This design was run with modified .lib files in place of the original ASAP7 PDK's. Gate delays, capacitances and power were changed (see the excerpt below), so these are not the results of the original ASAP7. The PDK's .lef, .gds and wire RC files are unchanged.

===== config.mk =====
export PLATFORM = asap7
export DESIGN_NAME = serial_addsub_flat
export DESIGN_NICKNAME = d
export VERILOG_FILES = /design/src/rtl/serial_addsub_if.sv /design/src/rtl/serial_addsub.sv /design/src/flat_wrapper.sv
export SDC_FILE = /design/constraint.sdc
export NUM_CORES = 1
export LEC_CHECK = 0
export BC_NLDM_LIB_FILES = /design/modified/asap7sc7p5t_AO_RVT_FF_nldm_211120.lib /design/modified/asap7sc7p5t_INVBUF_RVT_FF_nldm_220122.lib /design/modified/asap7sc7p5t_OA_RVT_FF_nldm_211120.lib /design/modified/asap7sc7p5t_SIMPLE_RVT_FF_nldm_211120.lib /design/modified/asap7sc7p5t_SEQ_RVT_FF_nldm_220123.lib
export BUFFER_PORTS_ARGS = -buffer_cell BUFx2_ASAP7_75t_R
export CELL_PAD_IN_SITES_DETAIL_PLACEMENT = 0
export CELL_PAD_IN_SITES_GLOBAL_PLACEMENT = 2
export CORE_UTILIZATION = 33
export CORNER = BC
export CTS_CLUSTER_SIZE = 40
export DETAILED_ROUTE_END_ITERATION = 16
export GPL_TIMING_DRIVEN = 0
export MAX_ROUTING_LAYER = M5
export PLACE_DENSITY_LB_ADDON = 0.1
export SLEW_MARGIN = 20
export SYNTH_ARGS = -nofsm -noshare
export SYNTH_HDL_FRONTEND = slang
export SYNTH_SLANG_ARGS = --single-unit

===== constraint.sdc =====
# times in ps, capacitances in fF
create_clock -name clk -period 140 [get_ports clk]
set_input_delay 14 -clock clk [delete_from_list [all_inputs] [get_ports clk]]
set_output_delay 14 -clock clk [all_outputs]
set_load 2 [all_outputs]

===== src/rtl/serial_addsub_if.sv =====
// Operand/result bundle for the bit-serial adder/subtractor.
// The requester drives the start handshake and operands; the adder returns serial and parallel results.
interface serial_addsub_if #(
    parameter int unsigned WIDTH = 8
);
    logic             start;
    logic             mode;
    logic [WIDTH-1:0] a;
    logic [WIDTH-1:0] b;
    logic             s;
    logic             busy;
    logic             done;
    logic [WIDTH-1:0] sum;
    logic             cout;
    logic             ovf;

    modport master (
        output start, mode, a, b,
        input  s, busy, done, sum, cout, ovf
    );

    modport slave (
        input  start, mode, a, b,
        output s, busy, done, sum, cout, ovf
    );
endinterface


===== src/rtl/serial_addsub.sv =====
// Bit-serial adder/subtractor: one full-adder plus carry flop, LSB-first, with a
// start/busy/done handshake, a parallel result and carry/overflow flags.
module serial_addsub #(
    parameter int unsigned WIDTH = 8,
    parameter int unsigned CNT_W = $clog2(WIDTH)
) (
    input  logic           clk,
    input  logic           rst,
    input  logic           enable,
    serial_addsub_if.slave bus
);

    localparam logic [CNT_W-1:0] LAST_BIT = CNT_W'(WIDTH - 1);

    typedef enum logic [1:0] {
        IDLE = 2'd0,
        RUN  = 2'd1,
        DONE = 2'd2
    } state_t;

    state_t           state;
    logic [WIDTH-1:0] ra;
    logic [WIDTH-1:0] rb;
    logic [WIDTH-1:0] res;
    logic             carry;
    logic [CNT_W-1:0] cnt;

    logic             busy_q;
    logic             done_q;
    logic [WIDTH-1:0] sum_q;
    logic             cout_q;
    logic             ovf_q;

    logic             fa_s;
    logic             fa_c;
    logic [WIDTH-1:0] res_next;

    // Single full-adder slice over the current LSBs and the carry flop.
    always_comb begin
        fa_s     = ra[0] ^ rb[0] ^ carry;
        fa_c     = (ra[0] & rb[0]) | (ra[0] & carry) | (rb[0] & carry);
        res_next = {fa_s, res[WIDTH-1:1]};
    end

    assign bus.s    = (state == RUN) ? fa_s : 1'b0;
    assign bus.busy = busy_q;
    assign bus.done = done_q;
    assign bus.sum  = sum_q;
    assign bus.cout = cout_q;
    assign bus.ovf  = ovf_q;

    // Subtraction is A + ~B + 1: invert B at load and seed the carry with mode.
    always_ff @(posedge clk) begin
        if (rst) begin
            state  <= IDLE;
            ra     <= '0;
            rb     <= '0;
            res    <= '0;
            carry  <= 1'b0;
            cnt    <= '0;
            busy_q <= 1'b0;
            done_q <= 1'b0;
            sum_q  <= '0;
            cout_q <= 1'b0;
            ovf_q  <= 1'b0;
        end else if (enable) begin
            case (state)
                IDLE, DONE: begin
                    done_q <= 1'b0;
                    if (bus.start) begin
                        ra     <= bus.a;
                        rb     <= bus.b ^ {WIDTH{bus.mode}};
                        res    <= '0;
                        carry  <= bus.mode;
                        cnt    <= '0;
                        busy_q <= 1'b1;
                        state  <= RUN;
                    end else begin
                        busy_q <= 1'b0;
                        state  <= IDLE;
                    end
                end
                RUN: begin
                    ra    <= ra >> 1;
                    rb    <= rb >> 1;
                    res   <= res_next;
                    carry <= fa_c;
                    cnt   <= cnt + CNT_W'(1);
                    // On the MSB slice the carry flop holds the carry into the MSB.
                    if (cnt == LAST_BIT) begin
                        busy_q <= 1'b0;
                        done_q <= 1'b1;
                        sum_q  <= res_next;
                        cout_q <= fa_c;
                        ovf_q  <= carry ^ fa_c;
                        state  <= DONE;
                    end
                end
                default: begin
                    busy_q <= 1'b0;
                    done_q <= 1'b0;
                    state  <= IDLE;
                end
            endcase
        end
    end

endmodule


===== src/flat_wrapper.sv =====
// flat-port wrapper written by rule: the top's interface ports become plain ports
module serial_addsub_flat 
#(
    parameter int unsigned WIDTH = 8,
    parameter int unsigned CNT_W = $clog2(WIDTH)
)
  (clk, rst, enable, bus_start, bus_mode, bus_a, bus_b, bus_s, bus_busy, bus_done, bus_sum, bus_cout, bus_ovf);
  serial_addsub_if #(.WIDTH(WIDTH)) bus_i ();
  input  logic clk;
  input  logic rst;
  input  logic enable;
  input wire logic [$bits(bus_i.start)-1:0] bus_start;
  input wire logic [$bits(bus_i.mode)-1:0] bus_mode;
  input wire logic [$bits(bus_i.a)-1:0] bus_a;
  input wire logic [$bits(bus_i.b)-1:0] bus_b;
  output wire logic [$bits(bus_i.s)-1:0] bus_s;
  output wire logic [$bits(bus_i.busy)-1:0] bus_busy;
  output wire logic [$bits(bus_i.done)-1:0] bus_done;
  output wire logic [$bits(bus_i.sum)-1:0] bus_sum;
  output wire logic [$bits(bus_i.cout)-1:0] bus_cout;
  output wire logic [$bits(bus_i.ovf)-1:0] bus_ovf;
  assign bus_i.start = bus_start;
  assign bus_i.mode = bus_mode;
  assign bus_i.a = bus_a;
  assign bus_i.b = bus_b;
  assign bus_s = bus_i.s;
  assign bus_busy = bus_i.busy;
  assign bus_done = bus_i.done;
  assign bus_sum = bus_i.sum;
  assign bus_cout = bus_i.cout;
  assign bus_ovf = bus_i.ovf;
  serial_addsub #(.WIDTH(WIDTH), .CNT_W(CNT_W)) u_core (.clk(clk), .rst(rst), .enable(enable), .bus(bus_i));
endmodule

===== asap7_excerpts/config.mk =====
# From asap7/config.mk (excerpt)
# A value set with ?= is a default, which the design's own settings replace.
export DONT_USE_CELLS          = *x1p*_ASAP7* *xp*_ASAP7*
export DONT_USE_CELLS          += SDF* ICG*
export MIN_ROUTING_LAYER       ?= M2
export MIN_CLK_ROUTING_LAYER   ?= M4
export MAX_ROUTING_LAYER       ?= M7

===== asap7_excerpts/tech.lef =====
# From asap7/lef/asap7_tech_1x_201209.lef (excerpt)
LAYER M1
  TYPE ROUTING ;
  DIRECTION VERTICAL ;
  PITCH 0.036 ;
  WIDTH 0.018 ;
END M1
LAYER M2
  TYPE ROUTING ;
  DIRECTION HORIZONTAL ;
  WIDTH 0.018 ;
  PITCH 0.045 0.036 ;
END M2
LAYER M3
  TYPE ROUTING ;
  DIRECTION VERTICAL ;
  PITCH 0.036 ;
  WIDTH 0.018 ;
END M3
LAYER M4
  TYPE ROUTING ;
  DIRECTION HORIZONTAL ;
  PITCH 0.048 ;
  WIDTH 0.024 ;
END M4
LAYER M5
  TYPE ROUTING ;
  DIRECTION VERTICAL ;
  PITCH 0.048 ;
  WIDTH 0.024 ;
END M5
LAYER M6
  TYPE ROUTING ;
  DIRECTION HORIZONTAL ;
  PITCH 0.064 ;
  WIDTH 0.032 ;
END M6
LAYER M7
  TYPE ROUTING ;
  DIRECTION VERTICAL ;
  PITCH 0.064 ;
  WIDTH 0.032 ;
  TYPE ROUTING ;
  DIRECTION VERTICAL ;
END M7
# From asap7/lef/asap7sc7p5t_28_R_1x_220121a.lef (excerpt)
SITE asap7sc7p5t
  CLASS CORE ;
  SIZE 0.054 BY 0.270 ;
END asap7sc7p5t

===== asap7_excerpts/setRC.tcl =====
# From asap7/setRC.tcl (excerpt)
# Resistance in kohm and capacitance in fF, per um of wire. Final timing uses extracted values instead.
set_layer_rc -layer M2 -resistance 4.62311E-02 -capacitance 1.84542E-01
set_layer_rc -layer M3 -resistance 3.63251E-02 -capacitance 1.53955E-01
set_layer_rc -layer M4 -resistance 2.03083E-02 -capacitance 1.89434E-01
set_layer_rc -layer M5 -resistance 1.93005E-02 -capacitance 1.71593E-01
set_layer_rc -layer M6 -resistance 1.18619E-02 -capacitance 1.76146E-01
set_layer_rc -layer M7 -resistance 1.25311E-02 -capacitance 1.47030E-01
set_wire_rc -signal -resistance 3.23151E-02 -capacitance 1.73323E-01
set_wire_rc -clock -resistance 5.13971E-02 -capacitance 1.44549E-01

===== asap7_excerpts/modified/cells.lib =====
/* modified .lib (not the original values) */
/* An excerpt, not the whole library; the values are the modified ones that the flow read. Cells:
   for some kinds of gate, the type with the most instances after synthesis. It also covers part of
   the worst setup path after layout. Delay tables are given for some arcs of that path, cut to the
   rows and columns near its slews and loads. Of an arc's conditions, only those that set its delay
   on the path are kept. Further tables are examples, with their first few index points only. Units
   and nominal conditions, the same in each file, are given once. Everything else is left out. */
/* /design/modified/asap7sc7p5t_AO_RVT_FF_nldm_211120.lib (modified) */
library (asap7sc7p5t_AO_RVT_FF_nldm_211120) {
  delay_model : table_lookup;
  capacitive_load_unit (1,ff);
  leakage_power_unit : "1pW";
  time_unit : "1ps";
  voltage_unit : "1V";
  input_threshold_pct_fall : 50;
  input_threshold_pct_rise : 50;
  nom_voltage : 0.77;
  output_threshold_pct_fall : 50;
  output_threshold_pct_rise : 50;
  slew_lower_threshold_pct_fall : 10;
  slew_lower_threshold_pct_rise : 10;
  slew_upper_threshold_pct_fall : 90;
  slew_upper_threshold_pct_rise : 90;
  lu_table_template (delay_template_7x7_x1) {
    variable_1 : input_net_transition;
    variable_2 : total_output_net_capacitance;
  }
  power_lut_template (power_template_7x7_x1) {
    variable_1 : input_transition_time;
    variable_2 : total_output_net_capacitance;
  }
  cell (AO21x1_ASAP7_75t_R) {
    area : 0.08748;
    leakage_power () {
      value : 115.641;
    }
    pin (Y) {
      direction : output;
      function : "(A1 * A2) + (B)";
      timing () {
        related_pin : "A1";
        timing_sense : positive_unate;
        timing_type : combinational;
        cell_rise (delay_template_7x7_x1) {
          index_1 ("5, 10, 20");
          index_2 ("0.72, 1.44, 2.88");
          values ( \
            "13.7822, 16.3247, 20.8787", \
            "14.7635, 17.3102, 21.8581", \
            "16.3883, 18.9815, 23.5779" \
          );
        }
      }
      internal_power () {
        related_pin : "B";
        when : "(!A1 * !A2)";
        rise_power (power_template_7x7_x1) {
          index_1 ("5, 10");
          index_2 ("0.72, 1.44");
          values ( \
            "0.115844, 0.121293", \
            "0.110281, 0.114766" \
          );
        }
      }
    }
    pin (A1) {
      direction : input;
      capacitance : 0.675809;
    }
    pin (A2) {
      direction : input;
      capacitance : 0.691249;
    }
    pin (B) {
      direction : input;
      capacitance : 0.691565;
    }
  }
}
/* /design/modified/asap7sc7p5t_INVBUF_RVT_FF_nldm_220122.lib (modified) */
library (asap7sc7p5t_INVBUF_RVT_FF_nldm_211120) {
  lu_table_template (delay_template_7x7_x1) {
    variable_1 : input_net_transition;
    variable_2 : total_output_net_capacitance;
  }
  cell (BUFx2_ASAP7_75t_R) {
    area : 0.0729;
    leakage_power () {
      value : 61.7548;
    }
    pin (Y) {
      direction : output;
      function : "A";
    }
    pin (A) {
      direction : input;
      capacitance : 0.484715;
    }
  }
  cell (BUFx3_ASAP7_75t_R) {
    area : 0.08748;
    pin (Y) {
      direction : output;
      function : "A";
      timing () {
        related_pin : "A";
        timing_sense : positive_unate;
        timing_type : combinational;
        cell_rise (delay_template_7x7_x1) {
          index_1 ("5, 10, 20, 40");
          index_2 ("1.44, 2.88");
          values ( \
            "11.3671, 13.0053", \
            "12.8652, 14.482", \
            "15.509, 17.1451", \
            "19.0091, 20.7059" \
          );
        }
      }
    }
    pin (A) {
      direction : input;
      capacitance : 0.582551;
    }
  }
  cell (INVx1_ASAP7_75t_R) {
    area : 0.04374;
    leakage_power () {
      value : 23.4837;
    }
    pin (Y) {
      direction : output;
      function : "!A";
      timing () {
        related_pin : "A";
        timing_sense : negative_unate;
        timing_type : combinational;
        cell_rise (delay_template_7x7_x1) {
          index_1 ("10, 20");
          index_2 ("1.44, 2.88, 5.76");
          values ( \
            "9.4742, 13.5953, 21.8028", \
            "12.479, 17.3602, 25.5721" \
          );
        }
      }
    }
    pin (A) {
      direction : input;
      capacitance : 0.574321;
    }
  }
}
/* /design/modified/asap7sc7p5t_OA_RVT_FF_nldm_211120.lib (modified) */
library (asap7sc7p5t_OA_RVT_FF_nldm_211120) {
  lu_table_template (delay_template_7x7_x1) {
    variable_1 : input_net_transition;
    variable_2 : total_output_net_capacitance;
  }
  power_lut_template (power_template_7x7_x1) {
    variable_1 : input_transition_time;
    variable_2 : total_output_net_capacitance;
  }
  cell (OA211x2_ASAP7_75t_R) {
    area : 0.11664;
    leakage_power () {
      value : 85.6986;
    }
    pin (Y) {
      direction : output;
      function : "(A1 * B * C) + (A2 * B * C)";
      timing () {
        related_pin : "A1";
        timing_sense : positive_unate;
        timing_type : combinational;
        cell_rise (delay_template_7x7_x1) {
          index_1 ("5, 10");
          index_2 ("1.44, 2.88");
          values ( \
            "18.1975, 20.9089", \
            "19.532, 22.1534" \
          );
        }
      }
      internal_power () {
        related_pin : "C";
        when : "(!A1 * A2 * B)";
        rise_power (power_template_7x7_x1) {
          index_1 ("5, 10, 20");
          index_2 ("1.44, 2.88, 5.76");
          values ( \
            "0.208009, 0.213447, 0.221816", \
            "0.20608, 0.211334, 0.219776", \
            "0.203686, 0.208124, 0.210713" \
          );
        }
      }
    }
    pin (A1) {
      direction : input;
      capacitance : 0.459991;
    }
    pin (A2) {
      direction : input;
      capacitance : 0.484856;
    }
    pin (B) {
      direction : input;
      capacitance : 0.371464;
    }
    pin (C) {
      direction : input;
      capacitance : 0.380172;
    }
  }
}
/* /design/modified/asap7sc7p5t_SIMPLE_RVT_FF_nldm_211120.lib (modified) */
library (asap7sc7p5t_SIMPLE_RVT_FF_nldm_250407) {
  lu_table_template (delay_template_7x7) {
    variable_1 : input_net_transition;
    variable_2 : total_output_net_capacitance;
  }
  cell (AND3x1_ASAP7_75t_R) {
    area : 0.08748;
    cell_leakage_power : 68.9961;
    leakage_power () {
      value : 68.9961;
    }
    pin (Y) {
      direction : output;
      function : "(A * B * C)";
      timing () {
        related_pin : "C";
        timing_sense : positive_unate;
        timing_type : combinational;
        cell_rise (delay_template_7x7) {
          index_1 ("5, 10, 20");
          index_2 ("1.44, 2.88");
          values ( \
            "15.0019, 18.3855", \
            "15.5073, 18.8928", \
            "16.4248, 19.8194" \
          );
        }
      }
    }
    pin (A) {
      direction : input;
      capacitance : 0.685988;
    }
    pin (B) {
      direction : input;
      capacitance : 0.643069;
    }
    pin (C) {
      direction : input;
      capacitance : 0.677688;
    }
  }
  cell (FAx1_ASAP7_75t_R) {
    area : 0.20412;
    cell_leakage_power : 114.89;
    leakage_power () {
      value : 114.89;
    }
    pin (CON) {
      direction : output;
      function : "(!A * !B) + (!A * !CI) + (!B * !CI)";
      timing () {
        related_pin : "B";
        timing_sense : negative_unate;
        timing_type : combinational;
        when : "(!A * CI)";
        cell_rise (delay_template_7x7) {
          index_1 ("10, 20");
          index_2 ("1.44, 2.88");
          values ( \
            "15.5596, 21.3623", \
            "17.8307, 23.675" \
          );
        }
      }
    }
    pin (SN) {
      direction : output;
      function : "(A * B * !CI) + (A * !B * CI) + (!A * B * CI) + (!A * !B * !CI)";
    }
    pin (A) {
      direction : input;
      capacitance : 2.04328;
    }
    pin (B) {
      direction : input;
      capacitance : 2.24198;
    }
    pin (CI) {
      direction : input;
      capacitance : 1.65129;
    }
  }
  cell (NAND2x1_ASAP7_75t_R) {
    area : 0.08748;
    cell_leakage_power : 51.8462;
    leakage_power () {
      value : 51.8462;
    }
    pin (Y) {
      direction : output;
      function : "(!A) + (!B)";
      timing () {
        related_pin : "A";
        timing_sense : negative_unate;
        timing_type : combinational;
        cell_rise (delay_template_7x7) {
          index_1 ("5, 10, 20");
          index_2 ("0.72, 1.44, 2.88");
          values ( \
            "7.98759, 10.0499, 14.0588", \
            "9.6758, 11.7504, 15.7866", \
            "12.6631, 15.1316, 19.3269" \
          );
        }
      }
    }
    pin (A) {
      direction : input;
      capacitance : 0.981872;
    }
    pin (B) {
      direction : input;
      capacitance : 0.9833;
    }
  }
  cell (NOR2x1_ASAP7_75t_R) {
    area : 0.08748;
    cell_leakage_power : 42.6618;
    leakage_power () {
      value : 42.6618;
    }
    pin (Y) {
      direction : output;
      function : "(!A * !B)";
      timing () {
        related_pin : "A";
        timing_sense : negative_unate;
        timing_type : combinational;
        cell_rise (delay_template_7x7) {
          index_1 ("5, 10, 20");
          index_2 ("0.72, 1.44, 2.88");
          values ( \
            "6.58985, 8.42458, 12.0131", \
            "7.77353, 9.66682, 13.2732", \
            "9.29849, 11.5558, 15.5631" \
          );
        }
      }
    }
    pin (A) {
      direction : input;
      capacitance : 1.13302;
    }
    pin (B) {
      direction : input;
      capacitance : 1.14836;
    }
  }
  cell (OR2x2_ASAP7_75t_R) {
    area : 0.08748;
    cell_leakage_power : 70.4873;
    leakage_power () {
      value : 70.4873;
    }
    pin (Y) {
      direction : output;
      function : "(A) + (B)";
      timing () {
        related_pin : "A";
        timing_sense : positive_unate;
        timing_type : combinational;
        cell_rise (delay_template_7x7) {
          index_1 ("5, 10");
          index_2 ("1.44, 2.88");
          values ( \
            "12.5697, 14.6423", \
            "13.9431, 16.0104" \
          );
        }
      }
    }
    pin (A) {
      direction : input;
      capacitance : 0.643013;
    }
    pin (B) {
      direction : input;
      capacitance : 0.640687;
    }
  }
  cell (XOR2x2_ASAP7_75t_R) {
    area : 0.16038;
    cell_leakage_power : 220.808;
    leakage_power () {
      value : 220.808;
    }
    pin (Y) {
      direction : output;
      function : "(A * !B) + (!A * B)";
      timing () {
        related_pin : "A";
        timing_sense : non_unate;
        timing_type : combinational;
        cell_rise (delay_template_7x7) {
          index_1 ("5, 10, 20");
          index_2 ("1.44, 2.88");
          values ( \
            "22.7668, 25.3148", \
            "24.2129, 26.765", \
            "26.7281, 29.2823" \
          );
        }
      }
    }
    pin (A) {
      direction : input;
      capacitance : 0.926118;
    }
    pin (B) {
      direction : input;
      capacitance : 1.00602;
    }
  }
}
/* /design/modified/asap7sc7p5t_SEQ_RVT_FF_nldm_220123.lib (modified) */
library (asap7sc7p5t_SEQ_RVT_FF_nldm_220123) {
  lu_table_template (delay_template_7x7) {
    variable_1 : input_net_transition;
    variable_2 : total_output_net_capacitance;
  }
  power_lut_template (passive_power_template_7x1) {
    variable_1 : input_transition_time;
  }
  cell (DFFHQNx1_ASAP7_75t_R) {
    area : 0.2916;
    leakage_power () {
      value : 198.921;
    }
    pin (QN) {
      direction : output;
      function : "IQN";
      timing () {
        related_pin : "CLK";
        timing_sense : non_unate;
        timing_type : rising_edge;
        cell_rise (delay_template_7x7) {
          index_1 ("20, 40");
          index_2 ("0.72, 1.44, 2.88");
          values ( \
            "29.1766, 31.7433, 35.9364", \
            "32.0301, 34.6014, 38.7931" \
          );
        }
      }
    }
    pin (CLK) {
      direction : input;
      capacitance : 0.584651;
      internal_power () {
        when : "(!D * !QN)";
        fall_power (passive_power_template_7x1) {
          index_1 ("5, 10, 20");
          values ( \
            "0.416065, 0.412706, 0.409717" \
          );
        }
      }
    }
    pin (D) {
      direction : input;
      capacitance : 0.695912;
    }
    ff (IQN,IQNN) {
      clocked_on : "CLK";
      next_state : "!D";
    }
  }
}

The following results are with the modified .lib, not the original.
======== After elaboration in Yosys (flattened, before gate mapping) ========
Index checks and enable logic that the tools add are counted.
word-level totals
  flip-flop bits (word level) ............. 42
  bits of input ports ..................... 21
  output and inout port bits .............. 13
  word-level logic and storage cells ...... 51
cells by class
  add/sub/neg operators ................... 1
  equal/unequal tests ..................... 5
  mux-type cells .......................... 19
  bitwise operators ....................... 9
  reduce and logical (&&, ||, !) cells .... 6
operators with widths
  operator                                        count
  one-hot mux 8 bit (2 select lines)              3
  2-to-1 mux 8 bit                                3
  XOR 8 bit                                       1
  2-to-1 mux 1 bit                                7
  one-hot mux 3 bit (2 select lines)              1
  AND reduction 3 bit                             2
  != test 2 bit (second input constant)           2
  one-hot mux 1 bit (2 select lines)              2
  one-hot mux 2 bit (2 select lines)              1
  adder 3 x 1 -> 3 bit (second input constant)    1
  AND 1 bit                                       3
  == test 3 bit (second input constant)           1
  2-to-1 mux 3 bit                                1
  XOR 1 bit                                       3
  == test 2 x 1 -> 1 bit (second input constant)  1
  == test 2 bit (second input constant)           1
  logical NOT 2 bit                               1
  2-to-1 mux 2 bit                                1
  OR 1 bit                                        2
  AND reduction 2 bit                             1
  nonzero test 2 bit                              1
  OR reduction 2 bit                              1

======== Depth between registers and ports, before layout ========
  depth after elaboration ................. 4
  gate-level depth with buffers ........... 7
  depth with buffers taken out ............ 6

======== Least setup slack after synthesis ========
OpenSTA, ideal clock, no wires.
  path kind ............................... reg-to-reg
  from .................................... register u_core.cnt[0]
  to ...................................... register u_core.sum_q[4], in the netlist u_core.bus.sum[4]
  setup time .............................. 11.5 ps
  arrival ................................. 141.6 ps
  data required time ...................... 128.5 ps
  path slack .............................. -13.1 ps
  stages on the path, launching flop included .. 7
  path buffers ............................ 2
  period minus slack after synthesis ...... 153.1 ps
  cell sequence ........................... DFFHQNx1 > OR3x1 > OR4x1 > BUFx3 > NAND2x1 > OA211x2 > BUFx2
between the ends
  cells in the longest elaborated chain, start to end .. 2
ends and longest elaborated chain
  what                                  line                 RTL
  start, declared                       serial_addsub.sv:26  logic [CNT_W-1:0] cnt;
  start signal, assigned                serial_addsub.sv:88  cnt <= cnt + CNT_W'(1);
  == test 3 bit                         serial_addsub.sv:90  if (cnt == LAST_BIT) begin
  AND reduction 3 bit (no source line)  n/a
  end signal, assigned                  serial_addsub.sv:93  sum_q <= res_next;
  end, declared                         serial_addsub.sv:30  logic [WIDTH-1:0] sum_q;
Every way passes these cells.
A chain may end at the register's enable or synchronous reset.

======== Worst setup path in the final report ========
  from .................................... register u_core.rb[0]
  to ...................................... output port bus_s
between the ends
  cells in the longest elaborated chain, start to end .. 3
ends and longest elaborated chain
  what                     line                 RTL
  start, declared          serial_addsub.sv:23  logic [WIDTH-1:0] rb;
  start signal, assigned   serial_addsub.sv:72  rb <= bus.b ^ {WIDTH{bus.mode}};
  start signal, assigned   serial_addsub.sv:85  rb <= rb >> 1;
  XOR 1 bit (2 in series)  serial_addsub.sv:40  fa_s = ra[0] ^ rb[0] ^ carry;
  2-to-1 mux 1 bit         serial_addsub.sv:45  assign bus.s = (state == RUN) ? fa_s : 1'b0;
  end, declared            flat_wrapper.sv:16   output wire logic [$bits(bus_i.s)-1:0] bus_s;
Every way passes these cells.

======== Cells and area after synthesis, for the excerpt's cell types ========
cells by type
  cell                           count  total area (sq um)
  DFFHQNx1                       39     11.372
  INVx1                          35     1.531
  AO21x1                         31     2.712
  BUFx2                          22     1.604
  OA211x2                        19     2.216
  NAND2x1                        19     1.662
  AND3x1                         12     1.050
  NOR2x1                         10     0.875
  XOR2x2                         9      1.443
  OR2x2                          8      0.700
  BUFx3                          3      0.262
  FAx1                           1      0.204
  types not in the excerpt (15)  48     5.730
  total                          256    31.362

======== Cell delays on the worst setup path of the routed design ========
Loads are pin plus wire capacitance. Wire resistance can move a delay away from a plain table lookup.
launch
  path kind ............................... reg-to-output
  launch clock arrival .................... 39.6 ps
arc by arc
  cell      arc        edges         wire delay to the input (ps)  slew at the input (ps)  load capacitance (fF)  arc delay (ps)  arrival at the output (ps)
  DFFHQNx1  CLK to QN  rise to rise  0.0                           31.5                    2.13                   35.3            75.0
  INVx2     A to Y     rise to fall  0.2                           16.7                    2.39                   8.8             84.0
  FAx1      B to CON   fall to rise  0.2                           11.0                    1.71                   16.8            101.0
  FAx1      CON to SN  rise to fall  0.0                           27.0                    0.72                   9.2             110.2
  INVx1     A to Y     fall to rise  0.1                           15.4                    1.85                   12.3            122.6
  AND3x1    C to Y     rise to rise  0.3                           16.3                    1.61                   16.4            139.3
  BUFx3     A to Y     rise to rise  0.2                           11.2                    2.17                   13.9            153.4
at the end point
  arrival ................................. 153.6 ps
  data required time ...................... 126.0 ps
  path slack .............................. -27.6 ps

The following results are with the modified .lib, not the original.
==> impl_results.md <==
- I/O Buffers: 30
- Reg2reg path depth: 6
- CP arrival: 154 ps
- Placed inst area: 35.9 sq um
- DR DRC count: 0
- DRT Pass-1 Iters: 2
- Layout net count: 321
- Via count: 2204
- Cell Rows: 35
- Critical Path RT: 126 ps
- Final min period: 168 ps
- Total CTS buffers: 5
- Clock Tree Buf Depth: 2
- Asr flop ratio synth: 0
- Design area: 38.8 sq um
- Starting DRT DRC Count: 42
- Die width: 11.7 microns
- CTS H-tree lvls: 2
- Count leader, synth: DFFHQNx1
- Post-synthesis sequential area ratio: 0.363
- Final clock period utilization by the worst path: 1.20
- Final Non-Filler Cells: 370
- Yosys Warn Count: 1
- Min Hold Slack: 6.68 ps
- Synthesized cell area: 31.4 sq um
- Final WS setup: -27.6 ps
- Post-synthesis cell count: 256
- Critical Path Start Type: flip-flop
- Max cap viols: 0
- DP Worst Slack: -17.5 ps
- Number of global-route vias before repair: 2106
- Core Region: 91.9 sq um
- WL M4: 29 microns
- First-pass GRT wire length: 1.04 mm
- Hold crit path type: primary input to flip-flop
- Die area: 138 sq um
- Synth cell types: 27
- GRT Overall Usage: 0.0786
- Starting Density: 0.341
- I/O pins: 34
- Post-Syn Nets: 278
- CP Max Fanout: 2
- FMAX: 5970 MHz
- Most common library cells after synthesis: DFFHQNx1, INVx1, AO21x1, BUFx2
- Final Hold Viols: 0
- Routability cong.: 0.530
- Final ANT Viol Nets: 0
- Area leader, netlist: DFFHQNx1
- Synthesis-to-finish area growth: 23.8%
- Worst Tran Pin Value: 56.8 ps
- Largest net degree at the start of global routing: 13
- Fraction of synthesized cell area taken by the top area cell type: 0.363
- Pins Over Slew Limit: 0
- Synthesized area per cell: 0.123 sq um
- Share of layout cells above drive strength 1: 0.470
- Clock Root Buffer: BUFx2
- CTS tree: built
- Diodes inserted: 0
- Reg clk slew, reported paths: 32 ps
- P_leak: 0.0265 uW
- Critical Path, Cell by Cell: INVx2, FAx1, INVx1, AND3x1, BUFx3
- DP HPWL: 434 microns
- Grt total ovfl: 0
- Power density cells: 20300 nW/um^2
- Wl on M2: 318 microns
- Final setup vio count: 37
- Failing checks: negative setup slack
- Total wire length: 646 microns
- Die H: 11.7 microns
- Slowest stage delay, CP: 35 ps
- CP Capture Type: output pin
- Clock Latency Late Sink: 40 ps
- M3 WL: 279 microns
- Status: finished with violations
- Crit-path slowest cell: DFFHQNx1
- Synth Register Bits: 39
- Top_reg_cell synth: DFFHQNx1
- Critical path type: flip-flop to output pin
- Clock Sinks: 39
- Hold Path Depth: 3
- Vias/cell: 5.96
- Post-DR wirelength/cell: 1.75 microns
- Top post-synthesis cells by area: DFFHQNx1, AO21x1, OA211x2, NAND2x1, BUFx2
- Post-layout total power: 790 uW
- Clk_skew: 4.49 ps
- Peak supply drop: 7690 uV
- Slew HR: 0.822
- RSZ-0062 raised after global routing: yes
- # placed instances: 356
flip-flops by register name, summed over array words and instances (netlist names):
name and count:
u_core.bus.sum 8, u_core.ra 8, u_core.rb 8, u_core.res 7
u_core.cnt 3, u_core.bus.cout 1, u_core.bus.done 1, u_core.bus.ovf 1
u_core.carry 1, u_core.state 1
where the power goes:
part	switching (uW)	leakage (uW)	internal, uW
Clock	162	0.000872	156
Sequential	10.6	0.00843	254
Combinational	107	0.0172	100
what timing repair did:
item,4_1_cts,5_1_grt
gates resized for setup,33,11
pin swaps,34,32
hold buffers,0,1
hold endpoints to repair,0,1
setup buffers,19,2
setup endpoints to repair,39,39
cloned,4,0
path summary, 6_finish.rpt:
kind                                     start                          to  slack, ps
setup / recovery     u_core.rb[0]$_SDFFE_PP0P_                       bus_s        -28
hold / removal                             rst  u_core.cnt[1]$_SDFFE_PP0P_          7
setup reg to reg  u_core.state[0]$_SDFFE_PP0P_   u_core.rb[6]$_SDFFE_PP0P_        -12
hold reg to reg     u_core.res[1]$_SDFFE_PP0P_  u_core.res[1]$_SDFFE_PP0P_         44
stage by stage:
stage / TNS (ps) / utilization
final: -239 / 0.423
after global placement: -336 / 0.391
after CTS: -311 / 0.417
after global routing: -335 / 0.423
after floorplan: -127 / -
after detailed placement: -327 / 0.391
cells in the final DEF (no fill, tap or decap), types with 2 or more instances in the layout:
cell / count
AND2x4: 2
AND3x1: 12
AND4x1: 2
AO21x1: 31
AO32x1: 7
AOI21x1: 9
BUFx2: 44
BUFx24: 2
BUFx3: 16
BUFx6f: 17
DFFHQNx1: 39
INVx1: 33
INVx2: 2
NAND2x1: 10
NAND2x2: 10
NOR2x1: 10
OA211x2: 19
OA21x2: 5
OR2x2: 8
OR3x1: 2
XOR2x2: 9
cell type report:
cell class	count	area [sq um]
Sequential cell	39	11.4
Fill cell	524	53.0
Timing Repair Buffer	55	4.90
Tap cell	70	2.04
Buffer	17	1.82
Clock buffer	8	1.36
Multi-Input combinational cell	145	15.7
Inverter	36	1.66
logic make-up (layout without fill, tap and decap cells):
group,after synthesis,in the layout,synth area share
AOI/OAI and AO/OA,75,75,0.252
xor gates and xnor gates,9,9,0.0460
and+or+nand+nor,60,60,0.172
DFF,39,39,0.363
adders and majority gates,1,1,0.00651
buffers and inverters,72,116,0.161
worst max-delay path, delay by kind of cell, from the launching register on:
kind,cells,cell delay [ps]
DFF,1,35
buffers and inverters,3,35
adders and majority gates,1,26
and+or+nand+nor,1,16
routing by layer:
| metal | track usage | part of all wire | up-vias |
|---|---|---|---|
| M1 | - | - | 914 |
| M2 | 0.153 | 0.49 | 1210 |
| M3 | 0.108 | 0.43 | 59 |
| M4 | 0.0178 | 0.045 | 21 |
| M5 | 0.0157 | 0.029 | 0 |
| M6 | - | 0 | 0 |
| M7 | - | 0 | - |
No activity file was read; power rests on OpenSTA's default activity.
